## src/rtl/multiplier_4.sv

```systemverilog
// Unsigned WIDTHxWIDTH array multiplier, 2-cycle latency (operand reg, product reg).
// No backpressure: one pair may be accepted every cycle, results emerge in order.
module multiplier_4 #(
  parameter int WIDTH = 4
) (
  input  logic                 clk,
  input  logic                 rst,
  input  logic                 in_valid,
  input  logic [WIDTH-1:0]     A,
  input  logic [WIDTH-1:0]     B,
  output logic [2*WIDTH-1:0]   result,
  output logic                 out_valid
);

  logic [WIDTH-1:0]   a_r;
  logic [WIDTH-1:0]   b_r;
  logic               s1_valid;
  logic [2*WIDTH-1:0] sum;

  function automatic logic [1:0] full_add(input logic x, input logic y, input logic cin);
    return {(x & y) | (cin & (x ^ y)), x ^ y ^ cin};
  endfunction

  // Each row adds the next partial product to the previous row shifted right by one;
  // the bit that falls out the bottom of a row is a finished product bit.
  always_comb begin
    logic [WIDTH-1:0] pp  [WIDTH];
    logic [WIDTH:0]   acc [WIDTH];
    logic             carry;
    logic [1:0]       fa_o;

    carry = 1'b0;
    fa_o  = 2'b00;
    sum   = '0;
    for (int i = 0; i < WIDTH; i++) begin
      pp[i]  = a_r & {WIDTH{b_r[i]}};
      acc[i] = '0;
    end

    acc[0] = {1'b0, pp[0]};
    for (int i = 1; i < WIDTH; i++) begin
      carry = 1'b0;
      for (int j = 0; j < WIDTH; j++) begin
        fa_o      = full_add(acc[i-1][j+1], pp[i][j], carry);
        acc[i][j] = fa_o[0];
        carry     = fa_o[1];
      end
      acc[i][WIDTH] = carry;
    end

    for (int k = 0; k < WIDTH - 1; k++) begin
      sum[k] = acc[k][0];
    end
    sum[2*WIDTH-1:WIDTH-1] = acc[WIDTH-1];
  end

  always_ff @(posedge clk) begin
    if (rst) begin
      a_r       <= '0;
      b_r       <= '0;
      s1_valid  <= 1'b0;
      result    <= '0;
      out_valid <= 1'b0;
    end else begin
      s1_valid  <= in_valid;
      out_valid <= s1_valid;
      if (in_valid) begin
        a_r <= A;
        b_r <= B;
      end
      if (s1_valid) begin
        result <= sum;
      end
    end
  end

endmodule

```

## config.mk

```make
export PLATFORM = asap7
export DESIGN_NAME = multiplier_4
export DESIGN_NICKNAME = d
export VERILOG_FILES = /design/src/rtl/multiplier_4.sv
export SDC_FILE = /design/constraint.sdc
export NUM_CORES = 1
export LEC_CHECK = 0
export BUFFER_PORTS_ARGS = -buffer_cell BUFx3_ASAP7_75t_R
export CAP_MARGIN = 20
export CORE_ASPECT_RATIO = 0.5
export CORE_MARGIN = 1.5
export CORE_UTILIZATION = 45
export CORNER = WC
export DETAILED_ROUTE_END_ITERATION = 8
export GPL_ROUTABILITY_DRIVEN = 0
export PLACE_DENSITY = 0.67
export SYNTH_ARGS = -nofsm -noshare
export SYNTH_HDL_FRONTEND = slang
export SYNTH_SLANG_ARGS = --single-unit
```

## constraint.sdc

```tcl
# times in ps, capacitances in fF
create_clock -name clk -period 1848 [get_ports clk]
set_input_delay 184.8 -clock clk [delete_from_list [all_inputs] [get_ports clk]]
set_output_delay 184.8 -clock clk [all_outputs]
set_load 5 [all_outputs]
```

* Word-level counts from Yosys, hierarchy flattened
Cells that the tools add are included.
Cells by class: bitwise logic cells 52
Operators with widths (count):
- AND 1 bit | 20
- XOR 1 bit | 20
- AND 4 bit | 4
- OR 1 bit | 8
Word-level totals: output and inout bits 9, logic and storage cells 57, register bits 18, input port bits 11

* Logic depth before layout (Yosys ltp)
Gate-level depths: netlist (run 1).
depth in word-level cells 16, mapped depth 17, depth with buffers taken out 15

* Worst setup path before layout (run 1)
Ideal clock, no wire load.
path kind register -> register, start register a_r[1], end register result[6], required time 1820.4 ps, data arrival time 810.3 ps, slack 1010.1 ps, setup time 27.6 ps, period minus slack after synthesis 837.9 ps, cell stages (with the launch flop) 18, path buffers 2, cell sequence DFFHQNx1 BUFx2 OR4x1 INVx1 FAx1 NOR3x1 FAx1 INVx1 FAx1 INVx1 FAx1 INVx1 FAx1 INVx1 FAx1 NAND2x1 OA211x2 BUFx2
Between the ends: word-level cells in the longest chain between the ends 15, elaborated cells on any way between the ends 42, classes of those cells bitwise: 42
Ends and longest elaborated chain:
- start: declaration | line 15 | logic [WIDTH-1:0] a_r;
- start signal: assignment | line 59 | a_r <= '0;
- start signal: assignment | line 68 | a_r <= A;
- AND 4 bit | line 36 | pp[i] = a_r & {WIDTH{b_r[i]}};
- AND 1 bit / XOR 1 bit (equally long branches) | line 21 | return {(x & y) | (cin & (x ^ y)), x ^ y ^ cin};
- AND 1 bit | line 21
- OR 1 bit | line 21
- AND 1 bit / XOR 1 bit (equally long branches) | line 21
- OR 1 bit / XOR 1 bit (equally long branches) | line 21
- XOR 1 bit / AND 1 bit (equally long branches) | line 21
- XOR 1 bit / OR 1 bit (equally long branches) | line 21
- XOR 1 bit / AND 1 bit (equally long branches) | line 21
- XOR 1 bit / OR 1 bit (equally long branches) | line 21
- AND 1 bit / XOR 1 bit (equally long branches) | line 21
- OR 1 bit / XOR 1 bit (equally long branches) | line 21
- AND 1 bit | line 21
- OR 1 bit | line 21
- XOR 1 bit (*) | line 21
- end signal: assignment | line 72 | result <= sum;
- end: declaration | line 11 | output logic [2*WIDTH-1:0] result,
Every way passes the cells marked *; elsewhere a longest branch is shown, timed or not. A chain may end at the register's enable or synchronous reset.

* Final worst setup path (run 1)
start register b_r[1], end register result[6]
Between the ends: word-level cells in the longest chain between the ends 15, elaborated cells on any way between the ends 41, classes of those cells bitwise: 41
Ends and longest elaborated chain:
- start: declaration | line 16 | logic [WIDTH-1:0] b_r;
- start signal: assignment | line 60 | b_r <= '0;
- start signal: assignment | line 69 | b_r <= B;
- AND 4 bit (*) | line 36
- AND 1 bit / XOR 1 bit (equally long branches) | line 21
- AND 1 bit | line 21
- OR 1 bit | line 21
- AND 1 bit / XOR 1 bit (equally long branches) | line 21
- OR 1 bit / XOR 1 bit (equally long branches) | line 21
- XOR 1 bit / AND 1 bit (equally long branches) | line 21
- XOR 1 bit / OR 1 bit (equally long branches) | line 21
- XOR 1 bit / AND 1 bit (equally long branches) | line 21
- XOR 1 bit / OR 1 bit (equally long branches) | line 21
- AND 1 bit / XOR 1 bit (equally long branches) | line 21
- OR 1 bit / XOR 1 bit (equally long branches) | line 21
- AND 1 bit | line 21
- OR 1 bit | line 21
- XOR 1 bit (*) | line 21
Marked as above.

==> parameters.txt, run 1 <==
Parameter                              Value

Clock network
  Clock insertion delay at the later pin of the skew report ... 65 ps
  Number of H-tree levels ... 1
  Master cell of the clock root buffer ... BUFx2_ASAP7_75t_R
  Clock edge transition at the registers on the reported setup and hold paths ... 45 ps
  Hold-fix buffers, CTS ... 0
  Post-cts sizing count ... 0
  TritonCTS Buffers ... 3
  Maximum number of buffers from clock root to sink ... 2
  TritonCTS clock tree ... done
  Clock Sink Count ... 18
  Total setup buffers inserted after CTS ... 0

Floorplan
  Die Ht ... about 7.3 microns
  Initial cell density of the core ... 47.9%
  Top-level I/O count ... 20
  Width of the die ... 11.6 microns
  Number of rows in the core area ... 15
  Placeable core area ... approximately 35 sq um
  Die area ... approximately 84 sq um

Synthesis
  Post-synthesis sequential element count ... 18
  YS warnings ... 1
  Mean instance size in the synthesized netlist ... 0.124 sq um
  Synthesized net count ... 150
  Number of distinct library cell variants in the gate-level netlist after synthesis ... 26
  Portion of the post-synthesis area used by sequential elements ... 31.7%
  Cells after Synth ... 133
  Area of the mapped netlist ... 16.5 sq um

Detailed routing
  Final Routed Wirelength ... around 230 microns
  Residual DRC ... 0
  Number of nets still failing antenna checks after routing ... 0
  DR WL/cell ... 1.44 microns
  Vias per cell ... 5.89
  DRT Pass-1 Iters ... 2
  Detailed-route via count ... ~950
  Initial DRC Count ... 14

STA
  Final hold violation count ... 0
  Clock Skew ... 5.36 ps
  Final setup vio count ... 0
  Final total negative setup slack ... 0 ps
  Unrepaired setup endpoints after global routing ... false
  Max_slew headroom ... 54.2%
  Max Fclk ... approximately 1100 MHz
  Count of pins over their slew limit ... 0
  Tightest hold margin ... 101 ps
  Post-layout minimum cycle time ... between 800 and 900 ps
  Crit share post-route ... 47.7%
  Slew of the pin with the lowest slew margin ... 146 ps

Worst setup path
  Minimum setup slack among reg-to-reg paths ... ~970 ps
  Required arrival time at the worst endpoint ... 1893 ps
  Startpoint-to-endpoint class of the critical path ... flip-flop to flip-flop
  Combined buffer and inverter count along the critical path ... 5
  Reg-to-reg startpoint ... b_r[1]
  Largest fanout on the critical path ... 10
  CP startpoint kind ... flip-flop
  Critical path arrival ... 927 ps
  Number of cells traversed by the worst register-to-register path ... 15
  Crit-path most repeated cell ... FAx1_ASAP7_75t_R
  Nature of the critical path endpoint ... flip-flop
  Worst-path cell with the longest stage delay ... DFFHQNx1_ASAP7_75t_R
  CP delay by family, top ... adder cells
  Cell breakdown of the critical path ... OR4x1 -> INVx1 -> FAx1 -> NOR3x1 -> FAx1 -> INVx1 -> FAx1 -> INVx1 -> FAx1 -> INVx1 -> FAx1 -> INVx1 -> FAx1 -> NAND2x1 -> OA211x2
  Capture instance of the worst register-to-register path ... result[6]
  Slowest Stage Delay on Critical Path ... 139 ps

Final layout
  Post-layout instance count excluding filler cells ... 162
  Commonest cells after routing, fill and taps aside ... BUFx3_ASAP7_75t_R, DFFHQNx1_ASAP7_75t_R, INVx1_ASAP7_75t_R
  Share of the core filled with cells in the final layout ... 49.7%
  Most common cell after layout, fill and taps aside ... BUFx3_ASAP7_75t_R
  Proportion of layout cells with a drive suffix above 1 ... 36.4%
  Multi-input combinational cell area ... roughly 8.4 sq um
  ANT cells ... 0
  Sequential cell area in the final layout ... 5.25 sq um
  Count of fill cells added during filler insertion ... ~190
  Layout Area Growth over Synthesis ... 3.88%
  Final Net Count ... 151

Power
  Leakage component of the power ... 210 nW
  Worst VDD drop ... 0.000274 V
  Power density over cell area ... 1060 mW/mm^2

Placement
  Count of buffers from port buffering ... 19
  Cells after DPL ... 159
  Detailed Place HPWL ... 188 microns

Global routing
  First-pass GRT wire length ... 385 microns
  Congestion Overflow GR ... 0
  Gr usage total ... 3.50%
  Number of global-route vias before repair ... 839
  Largest net degree at the start of global routing ... 17

Min path
  Worst hold path depth ... 2
  Worst hold path class ... flip-flop to flip-flop
  Worst Hold End ... result[2]
  Startpoint of the lowest-slack hold path ... result[2]

Job
  Max-Cap Viols ... 0

Run status
  Status ... completed
## sequential cells by signal, indices dropped and copies added, names as in the netlist
name / count
a_r: 4
b_r: 4
out_valid: 1
result: 8
s1_valid: 1
## worst reg2reg max path, delay by kind of cell (launching register included)
kind | cells | stage delay (ps)
fa+ha+maj | 6 | 388
buf+inv | 5 | 137
compound gates | 1 | 43
flops | 1 | 139
simple gates | 3 | 155
## logic make-up (layout without fill, tap and decap cells)
kind of cell               Yosys count  in the layout  synth area share (%)
buffers and inverters               41             40                  17.6
DFF                                 18             18                  31.7
and+or+nand+nor                     39             39                  21.9
AOI/OAI and AO/OA                   24             24                  16.5
adders and majority gates            7              7                  8.19
xor gates and xnor gates             4              4                  4.14
## metrics by stage
step	setup slack, ps	instance area (sq um)	total power [mW]
global route	925	17.2	0.0187
global placement	981	17.0	0.0147
finish	966	17.2	0.0182
floorplan	1010	16.5	0.0147
CTS	963	17.2	0.0183
detailed placement	969	17.0	0.0147
## power breakdown
group          switching (mW)  total, mW  internal, mW
clock                 0.00258    0.00390       0.00131
sequential           0.000922     0.0106       0.00959
combinational         0.00173    0.00378       0.00189
## synth_stat cells
master	count	area share (%)
INVx2_ASAP7_75t_R	1	0.35
OR4x1_ASAP7_75t_R	1	0.62
AND2x2_ASAP7_75t_R	2	1.1
OA21x2_ASAP7_75t_R	5	3.1
XNOR2x1_ASAP7_75t_R	3	3.2
OR3x1_ASAP7_75t_R	5	2.6
BUFx2_ASAP7_75t_R	15	6.6
BUFx3_ASAP7_75t_R	4	2.1
NOR2x1_ASAP7_75t_R	13	6.9
BUFx4f_ASAP7_75t_R	1	0.70
BUFx12f_ASAP7_75t_R	1	1.6
DFFHQNx1_ASAP7_75t_R	18	32
NAND2x1_ASAP7_75t_R	13	6.9
NOR3x1_ASAP7_75t_R	2	1.9
MAJx2_ASAP7_75t_R	1	0.79
XNOR2x2_ASAP7_75t_R	1	0.97
FAx1_ASAP7_75t_R	6	7.4
OAI22x1_ASAP7_75t_R	1	0.88
OA211x2_ASAP7_75t_R	13	9.2
AND3x2_ASAP7_75t_R	1	0.62
AO21x1_ASAP7_75t_R	1	0.53
OAI21x1_ASAP7_75t_R	4	2.8
OR2x4_ASAP7_75t_R	1	0.70
INVx1_ASAP7_75t_R	17	4.5
OR2x2_ASAP7_75t_R	1	0.53
BUFx6f_ASAP7_75t_R	2	1.8
## worst max-delay path by stage
| stage | slack (ps) | start | to | cells past startpoint |
|---|---|---|---|---|
| after floorplan | 1010 | a_r[1] | result[6] | 17 |
| after global placement | 981 | b_r[1] | result[6] | 15 |
| after detailed placement | 969 | b_r[1] | result[6] | 15 |
| after CTS | 963 | b_r[1] | result[6] | 15 |
| after global routing | 925 | b_r[1] | result[6] | 15 |
| final | 966 | b_r[1] | result[6] | 15 |
## layout make-up
class                   instances  area share [%]
multi-input cells              74            48.8
flip-flops and latches         18            30.5
clock buffers                   3            1.27
inverters                      18            4.66
well taps                      30            5.09
repair buffers                 19            9.67
## routing by layer
metal  vias to the layer above  GRT usage [%]  routed length (microns)
M7                           -              0                        0
M4                           6           1.93                       20
M3                          43           5.64                       90
M1                         389              -                        -
M5                           0          0.733                        6
M6                           0              0                        0
M2                         516           8.81                      116
(Power assumes the default switching activity.)
==> inputs of run 2 (changes only) <==
--- a/config.mk
+++ b/config.mk
@@ -13,7 +13,7 @@
 export CORNER = WC
 export DETAILED_ROUTE_END_ITERATION = 8
 export GPL_ROUTABILITY_DRIVEN = 0
-export PLACE_DENSITY = 0.67
+export PLACE_DENSITY = 0.7
 export SYNTH_ARGS = -nofsm -noshare
 export SYNTH_HDL_FRONTEND = slang
 export SYNTH_SLANG_ARGS = --single-unit
==> constraint.sdc (replaced) <==
# times in ps, capacitances in fF
create_clock -name clk -period 760 [get_ports clk]
set_input_delay 76 -clock clk [delete_from_list [all_inputs] [get_ports clk]]
set_output_delay 76 -clock clk [all_outputs]
set_load 5 [all_outputs]
==> parameters.txt, run 2 (synthesized netlist as in run 1, its figures left out) <==
Parameter                              Value

Detailed routing
  Initial DRC Count ... 15 (was 14)
  Final Routed Wirelength ... 250 microns (was 234 microns)
  Number of nets still failing antenna checks after routing ... 0 (unchanged)
  Vias per cell ... 5.71 (was 5.89)
  DR WL/cell ... 1.40 microns (was 1.44 microns)
  M4 routed WL ... 26 microns (was 20 microns)
  Detail Route M3 WL ... 102 microns (was 90 microns)
  Residual DRC ... 0 (unchanged)
  Detailed-route via count ... 1017 (was 954)
  DRT Pass-1 Iters ... 2 (unchanged)
  Total routed wire length on the M2 layer ... 111 microns (was 116 microns)

Worst setup path
  Nature of the critical path endpoint ... flip-flop (unchanged)
  Required arrival time at the worst endpoint ... 805 ps (was 1893 ps)
  CP startpoint kind ... flip-flop (unchanged)
  Largest fanout on the critical path ... 2 (was 10)
  Startpoint-to-endpoint class of the critical path ... flip-flop to flip-flop (unchanged)
  Critical path arrival ... 807 ps (was 927 ps)

Power
  Clock share of power ... 20.9% (was 21.4%)
  Internal power summed over all cells ... 0.0320 mW (was 0.0128 mW)
  Power density over cell area ... 2450 mW/mm^2 (was 1060 mW/mm^2)
  Worst VDD drop ... 0.000641 V (was 0.000274 V)
  Combinational fraction of design power ... 25.4% (was 20.7%)
  Leakage component of the power ... 235 nW (was 210 nW)
  Sequential share of power ... 53.6% (was 57.9%)
  Switching portion of total power ... 28.8% (was 28.7%)
  Total Power Consumption ... 0.0454 mW (was 0.0182 mW)
  Switching power total ... 0.0131 mW (was 0.00524 mW)

Global routing
  First-pass GRT wire length ... 422 microns (was 385 microns)
  Number of global-route vias before repair ... 984 (was 839)
  Gr usage total ... 3.92% (was 3.50%)
  Largest net degree at the start of global routing ... 17 (unchanged)
  Congestion Overflow GR ... 0 (unchanged)

Placement
  Worst slack, placed ... -45.7 ps (was 969 ps)
  Placed cell areas ... 18.0 sq um (was 17.0 sq um)
  Detailed Place HPWL ... 208 microns (was 188 microns)
  Count of buffers from port buffering ... 19 (unchanged)

Final layout
  Largest registers ... result: 8 flops, a_r: 4 flops, b_r: 4 flops (unchanged)
  Proportion of layout cells with a drive suffix above 1 ... 43.2% (was 36.4%)
  Largest register by flop count ... result (unchanged)
  Final Net Count ... 167 (was 151)
  Design area ... 18.5 sq um (was 17.2 sq um)
  Commonest cells after routing, fill and taps aside ... BUFx3_ASAP7_75t_R, DFFHQNx1_ASAP7_75t_R, INVx1_ASAP7_75t_R, BUFx2_ASAP7_75t_R (was BUFx3_ASAP7_75t_R, DFFHQNx1_ASAP7_75t_R, INVx1_ASAP7_75t_R)
  Layout Area Growth over Synthesis ... 11.7% (was 3.88%)
  Number of flip-flops under the largest register name ... 8 (unchanged)
  Most common cell after layout, fill and taps aside ... BUFx3_ASAP7_75t_R (unchanged)
  ANT cells ... 0 (unchanged)
  Count of fill cells added during filler insertion ... 181 (was 192)

STA
  Final hold violation count ... 0 (unchanged)
  Final total negative setup slack ... -1.43 ps (was 0 ps)
  Fin worst setup slack ... -1.43 ps (was 966 ps)
  Unrepaired setup endpoints after global routing ... true (was false)
  Crit share post-route ... 100% (was 47.7%)
  Slew of the pin with the lowest slew margin ... 128 ps (was 146 ps)
  Count of pins over their slew limit ... 0 (unchanged)
  Max Fclk ... 1310 MHz (was 1130 MHz)
  Max_slew headroom ... 59.9% (was 54.2%)
  Clock Skew ... 5.83 ps (was 5.36 ps)
  Final setup vio count ... 1 (was 0)
  Post-layout minimum cycle time ... 761 ps (was 882 ps)

Run status
  Status ... finished, violations left (was completed)
  Violated checks ... negative setup slack

Floorplan
  Die Ht ... 7.29 microns (unchanged)
  Top-level I/O count ... 20 (unchanged)
  Die area ... 84.4 sq um (unchanged)
  Width of the die ... 11.6 microns (unchanged)
  Placeable core area ... 34.6 sq um (unchanged)
  Number of rows in the core area ... 15 (unchanged)
  Initial cell density of the core ... 47.9% (unchanged)

Clock network
  Number of H-tree levels ... 1 (unchanged)
  TritonCTS clock tree ... done (unchanged)
  Clock Sink Count ... 18 (unchanged)
  Clock edge transition at the registers on the reported setup and hold paths ... 46 ps (was 45 ps)
  TritonCTS Buffers ... 3 (unchanged)
  Clock insertion delay at the later pin of the skew report ... 66 ps (was 65 ps)
  Maximum number of buffers from clock root to sink ... 2 (unchanged)
  Hold-fix buffers, CTS ... 0 (unchanged)
  Master cell of the clock root buffer ... BUFx2_ASAP7_75t_R (unchanged)

Job
  Max-Cap Viols ... 0 (unchanged)

Min path
  Worst hold path class ... input pin to flip-flop (was flip-flop to flip-flop)
==> run 2: per-stage QoR <==
stage	instances	hold slack (ps)	util (%)
global route	178	20.0	53.5
CTS	178	23.7	53.5
finish	178	24.5	53.5
detailed placement	173	103	52.2
global placement	173	101	52.2
floorplan	133	68.8	-
==> run 2: per-layer routing <==
metal	track usage [%]	vias up	share of wire, %
M2	8.65	546	44
M4	2.21	8	10
M5	1.41	0	3.6
M7	0	-	0
M6	0	0	0
M1	-	422	-
M3	6.96	41	41
==> run 2: layout make-up <==
cell class	instances	area (sq um)	share of cell area (%)
multi-input cells	74	8.38	45.3
flip-flops and latches	18	5.25	28.4
repair buffers	35	2.96	16.0
well taps	30	0.875	4.73
inverters	18	0.802	4.34
clock buffers	3	0.219	1.18
==> run 2: path summary, 6_finish.rpt <==
path / cells past startpoint / end / start / slack [ps]
worst max-delay path: 16 / result[6] / b_r[1] / -1
worst min-delay path: 2 / out_valid / rst / 24
worst max register to register: 16 / result[6] / b_r[1] / -1
worst min register to register: 2 / result[3] / result[3] / 100
==> run 2: power groups by stage <==
stage          sequential, mW  clock [mW]  combinational (mW)
2_1_floorplan          0.0249           0              0.0106
3_3_place_gp           0.0252           0              0.0114
3_5_place_dp           0.0252           0              0.0115
4_1_cts                0.0243     0.00967              0.0116
5_1_grt                0.0244      0.0104              0.0121
6_report               0.0243     0.00949              0.0115
==> run 2: timing repair <==
action / CTS / global route
endpoints found under the setup margin: 2 / 1
pin swaps: 2 / 0
cloned: 0 / 0
endpoints found under the hold margin: 0 / 0
resized for setup: 2 / 0
setup buffers: 2 / 0
==> run 2: worst max-delay path, cell delays in order, from the launching register on <==
cell	delay (ps)
DFFHQNx1_ASAP7_75t_R	95
OR4x1_ASAP7_75t_R	62
INVx1_ASAP7_75t_R	21
FAx1_ASAP7_75t_R	65
BUFx3_ASAP7_75t_R	40
NOR3x1_ASAP7_75t_R	23
FAx1_ASAP7_75t_R	39
INVx1_ASAP7_75t_R	31
FAx1_ASAP7_75t_R	62
INVx1_ASAP7_75t_R	29
FAx1_ASAP7_75t_R	35
INVx1_ASAP7_75t_R	30
FAx1_ASAP7_75t_R	37
INVx1_ASAP7_75t_R	28
FAx1_ASAP7_75t_R	75
NAND2x1_ASAP7_75t_R	25
OA211x2_ASAP7_75t_R	43
==> inputs of run 3 (changes only) <==
--- a/config.mk
+++ b/config.mk
@@ -13,7 +13,8 @@
 export CORNER = WC
 export DETAILED_ROUTE_END_ITERATION = 8
 export GPL_ROUTABILITY_DRIVEN = 0
-export PLACE_DENSITY = 0.7
+export PLACE_DENSITY = 0.75
+export SKIP_LAST_GASP = 1
 export SYNTH_ARGS = -nofsm -noshare
 export SYNTH_HDL_FRONTEND = slang
 export SYNTH_SLANG_ARGS = --single-unit
==> parameters.txt, run 3 (synthesized netlist as in run 1, its figures left out) <==
Parameter                              Value

STA
  Count of pins over their slew limit ... 0 (unchanged)
  Post-layout minimum cycle time ... 757 ps (was 761 ps)
  Crit share post-route ... 99.6% (was 100%)
  Fin worst setup slack ... 3.32 ps (was -1.43 ps)
  Max Fclk ... 1320 MHz (was 1310 MHz)
  Clock Skew ... 4.62 ps (was 5.83 ps)
  Final hold violation count ... 0 (unchanged)
  Final setup vio count ... 0 (was 1)
  Unrepaired setup endpoints after global routing ... true (unchanged)
  Max_slew headroom ... 59.3% (was 59.9%)
  Slew of the pin with the lowest slew margin ... 130 ps (was 128 ps)

Final layout
  Count of fill cells added during filler insertion ... 171 (was 181)
  Sequential cell area in the final layout ... 5.25 sq um (unchanged)
  Proportion of layout cells with a drive suffix above 1 ... 42.5% (was 43.2%)
  Multi-input combinational cell area ... 8.38 sq um (unchanged)
  Layout Area Growth over Synthesis ... 10.4% (was 11.7%)
  Final Net Count ... 165 (was 167)
  ANT cells ... 0 (unchanged)
  Largest register by flop count ... result (unchanged)
  Post-layout instance count excluding filler cells ... 176 (was 178)
  Number of flip-flops under the largest register name ... 8 (unchanged)
  Largest registers ... result: 8 flops, a_r: 4 flops, b_r: 4 flops (unchanged)
  Commonest cells after routing, fill and taps aside ... BUFx3_ASAP7_75t_R, DFFHQNx1_ASAP7_75t_R, INVx1_ASAP7_75t_R (was BUFx3_ASAP7_75t_R, DFFHQNx1_ASAP7_75t_R, INVx1_ASAP7_75t_R, BUFx2_ASAP7_75t_R)
  Design area ... 18.3 sq um (was 18.5 sq um)
  Most common cell after layout, fill and taps aside ... BUFx3_ASAP7_75t_R (unchanged)

Worst setup path
  Combined buffer and inverter count along the critical path ... 6 (unchanged)
  Slowest Stage Delay on Critical Path ... 95 ps (about the same)
  Cell breakdown of the critical path ... OR4x1 -> INVx1 -> FAx1 -> BUFx3 -> NOR3x1 -> FAx1 -> INVx1 -> FAx1 -> INVx1 -> FAx1 -> INVx1 -> FAx1 -> INVx1 -> FAx1 -> NAND2x1 -> OA211x2 (unchanged)
  Largest fanout on the critical path ... 3 (was 2)
  Required arrival time at the worst endpoint ... 805 ps (about the same)
  CP startpoint kind ... flip-flop (unchanged)
  Crit-path most repeated cell ... FAx1_ASAP7_75t_R (unchanged)
  Critical path arrival ... 802 ps (was 807 ps)
  CP delay by family, top ... adder cells (unchanged)
  Nature of the critical path endpoint ... flip-flop (unchanged)
  Worst-path cell with the longest stage delay ... FAx1_ASAP7_75t_R (was DFFHQNx1_ASAP7_75t_R)
  Startpoint-to-endpoint class of the critical path ... flip-flop to flip-flop (unchanged)

Clock network
  Clock Sink Count ... 18 (unchanged)
  Clock edge transition at the registers on the reported setup and hold paths ... 45 ps (was 46 ps)
  TritonCTS clock tree ... done (unchanged)
  Number of H-tree levels ... 1 (unchanged)
  Master cell of the clock root buffer ... BUFx2_ASAP7_75t_R (unchanged)
  Clock insertion delay at the later pin of the skew report ... 64 ps (was 66 ps)
  Maximum number of buffers from clock root to sink ... 2 (unchanged)
  TritonCTS Buffers ... 3 (unchanged)

Detailed routing
  Residual DRC ... 0 (unchanged)
  Final Routed Wirelength ... 229 microns (was 250 microns)
  DR WL/cell ... 1.30 microns (was 1.40 microns)
  M4 routed WL ... 26 microns (unchanged)
  Initial DRC Count ... 22 (was 15)
  Total routed wire length on the M2 layer ... 104 microns (was 111 microns)
  DRT Pass-1 Iters ... 4 (was 2)
  Detail Route M3 WL ... 90 microns (was 102 microns)
  Detailed-route via count ... 988 (was 1017)
  Number of nets still failing antenna checks after routing ... 0 (unchanged)
  DR top layer ... M5 (unchanged)
  Vias per cell ... 5.61 (was 5.71)

Placement
  Placed cell areas ... 17.9 sq um (was 18.0 sq um)
  Detailed Place HPWL ... 200 microns (was 208 microns)
  Count of buffers from port buffering ... 19 (unchanged)
  Cells after DPL ... 172 (was 173)
  Worst slack, placed ... -28.3 ps (was -45.7 ps)

Power
  Worst VDD drop ... 0.000820 V (was 0.000641 V)
  Leakage component of the power ... 228 nW (was 235 nW)
  Total Power Consumption ... 0.0451 mW (was 0.0454 mW)
  Power density over cell area ... 2470 mW/mm^2 (was 2450 mW/mm^2)

Global routing
  Number of global-route vias before repair ... 895 (was 984)
  First-pass GRT wire length ... 389 microns (was 422 microns)
  Largest net degree at the start of global routing ... 17 (unchanged)
  Gr usage total ... 3.55% (was 3.92%)
  Congestion Overflow GR ... 0 (unchanged)

Floorplan
  Initial cell density of the core ... 47.9% (unchanged)
  Number of rows in the core area ... 15 (unchanged)
  Placeable core area ... 34.6 sq um (unchanged)
  Width of the die ... 11.6 microns (unchanged)
  Top-level I/O count ... 20 (unchanged)
  Die area ... 84.4 sq um (unchanged)
  Die Ht ... 7.29 microns (unchanged)

Run status
  Status ... completed (was finished, violations left)

Min path
  Worst hold path class ... input pin to flip-flop (unchanged)

Job
  Max-Cap Viols ... 0 (unchanged)
[run 3: cell count changes in the layout (fill, tap and decap cells not counted)]
cell / before / now
BUFx6f_ASAP7_75t_R: 1 / 0
BUFx2_ASAP7_75t_R: 14 / 13
[run 3: layer usage]
layer,up-vias,track usage [%]
M7,-,0
M6,0,0
M5,0,0.994
M4,7,1.88
M3,47,5.87
M2,517,8.64
M1,417,-
[run 3: layout make-up]
| class | count | share of cell area, % |
|---|---|---|
| clock buffer | 3 | 1.20 |
| sequential | 18 | 28.7 |
| inverter | 18 | 4.39 |
| timing repair buffer | 33 | 15.0 |
| multi-input combinational | 74 | 45.9 |
| tap | 30 | 4.79 |
[run 3: stage by stage]
| step | hold WS, ps | setup TNS [ps] | utilization [%] |
|---|---|---|---|
| 3_3_place_gp | 101 | -19.4 | 51.9 |
| 5_1_grt | 23.3 | -34.5 | 52.9 |
| 4_1_cts | 24.1 | -15.5 | 52.6 |
| 3_5_place_dp | 102 | -28.3 | 51.9 |
| 2_1_floorplan | 68.8 | -105 | - |
| 6_report | 24.6 | 0 | 52.9 |
[run 3: worst paths after layout]
path,slack [ps],endpoint,cells after the start,startpoint
min,25,out_valid,2,rst
min reg2reg,101,result[2],2,result[2]
max reg2reg,3,result[6],16,a_r[1]
max,3,result[6],16,a_r[1]
[run 3: repair_timing]
item / 4_1_cts / 5_1_grt
resized for setup: 1 / 1
setup buffers: 0 / 1
pin swaps: 2 / 1
endpoints found under the setup margin: 1 / 3
hold buffers: 0 / 0
[run 3: worst reg2reg max path, delay by kind of cell (launching register included)]
family,cells,stage delay [ps]
AO/OA/AOI/OAI,1,43
adder cells (fa/ha/maj),6,328
buffers and inverters,6,171
flip-flops,1,88
AND/OR/NAND/NOR,3,109
[run 3: power by group]
part | internal [mW] | switching (mW) | leakage [nW]
logic | 0.00552 | 0.00576 | 175
registers | 0.0233 | 0.000939 | 49.7
clock network | 0.00319 | 0.00615 | 2.83
total | 0.0320 | 0.0128 | 228
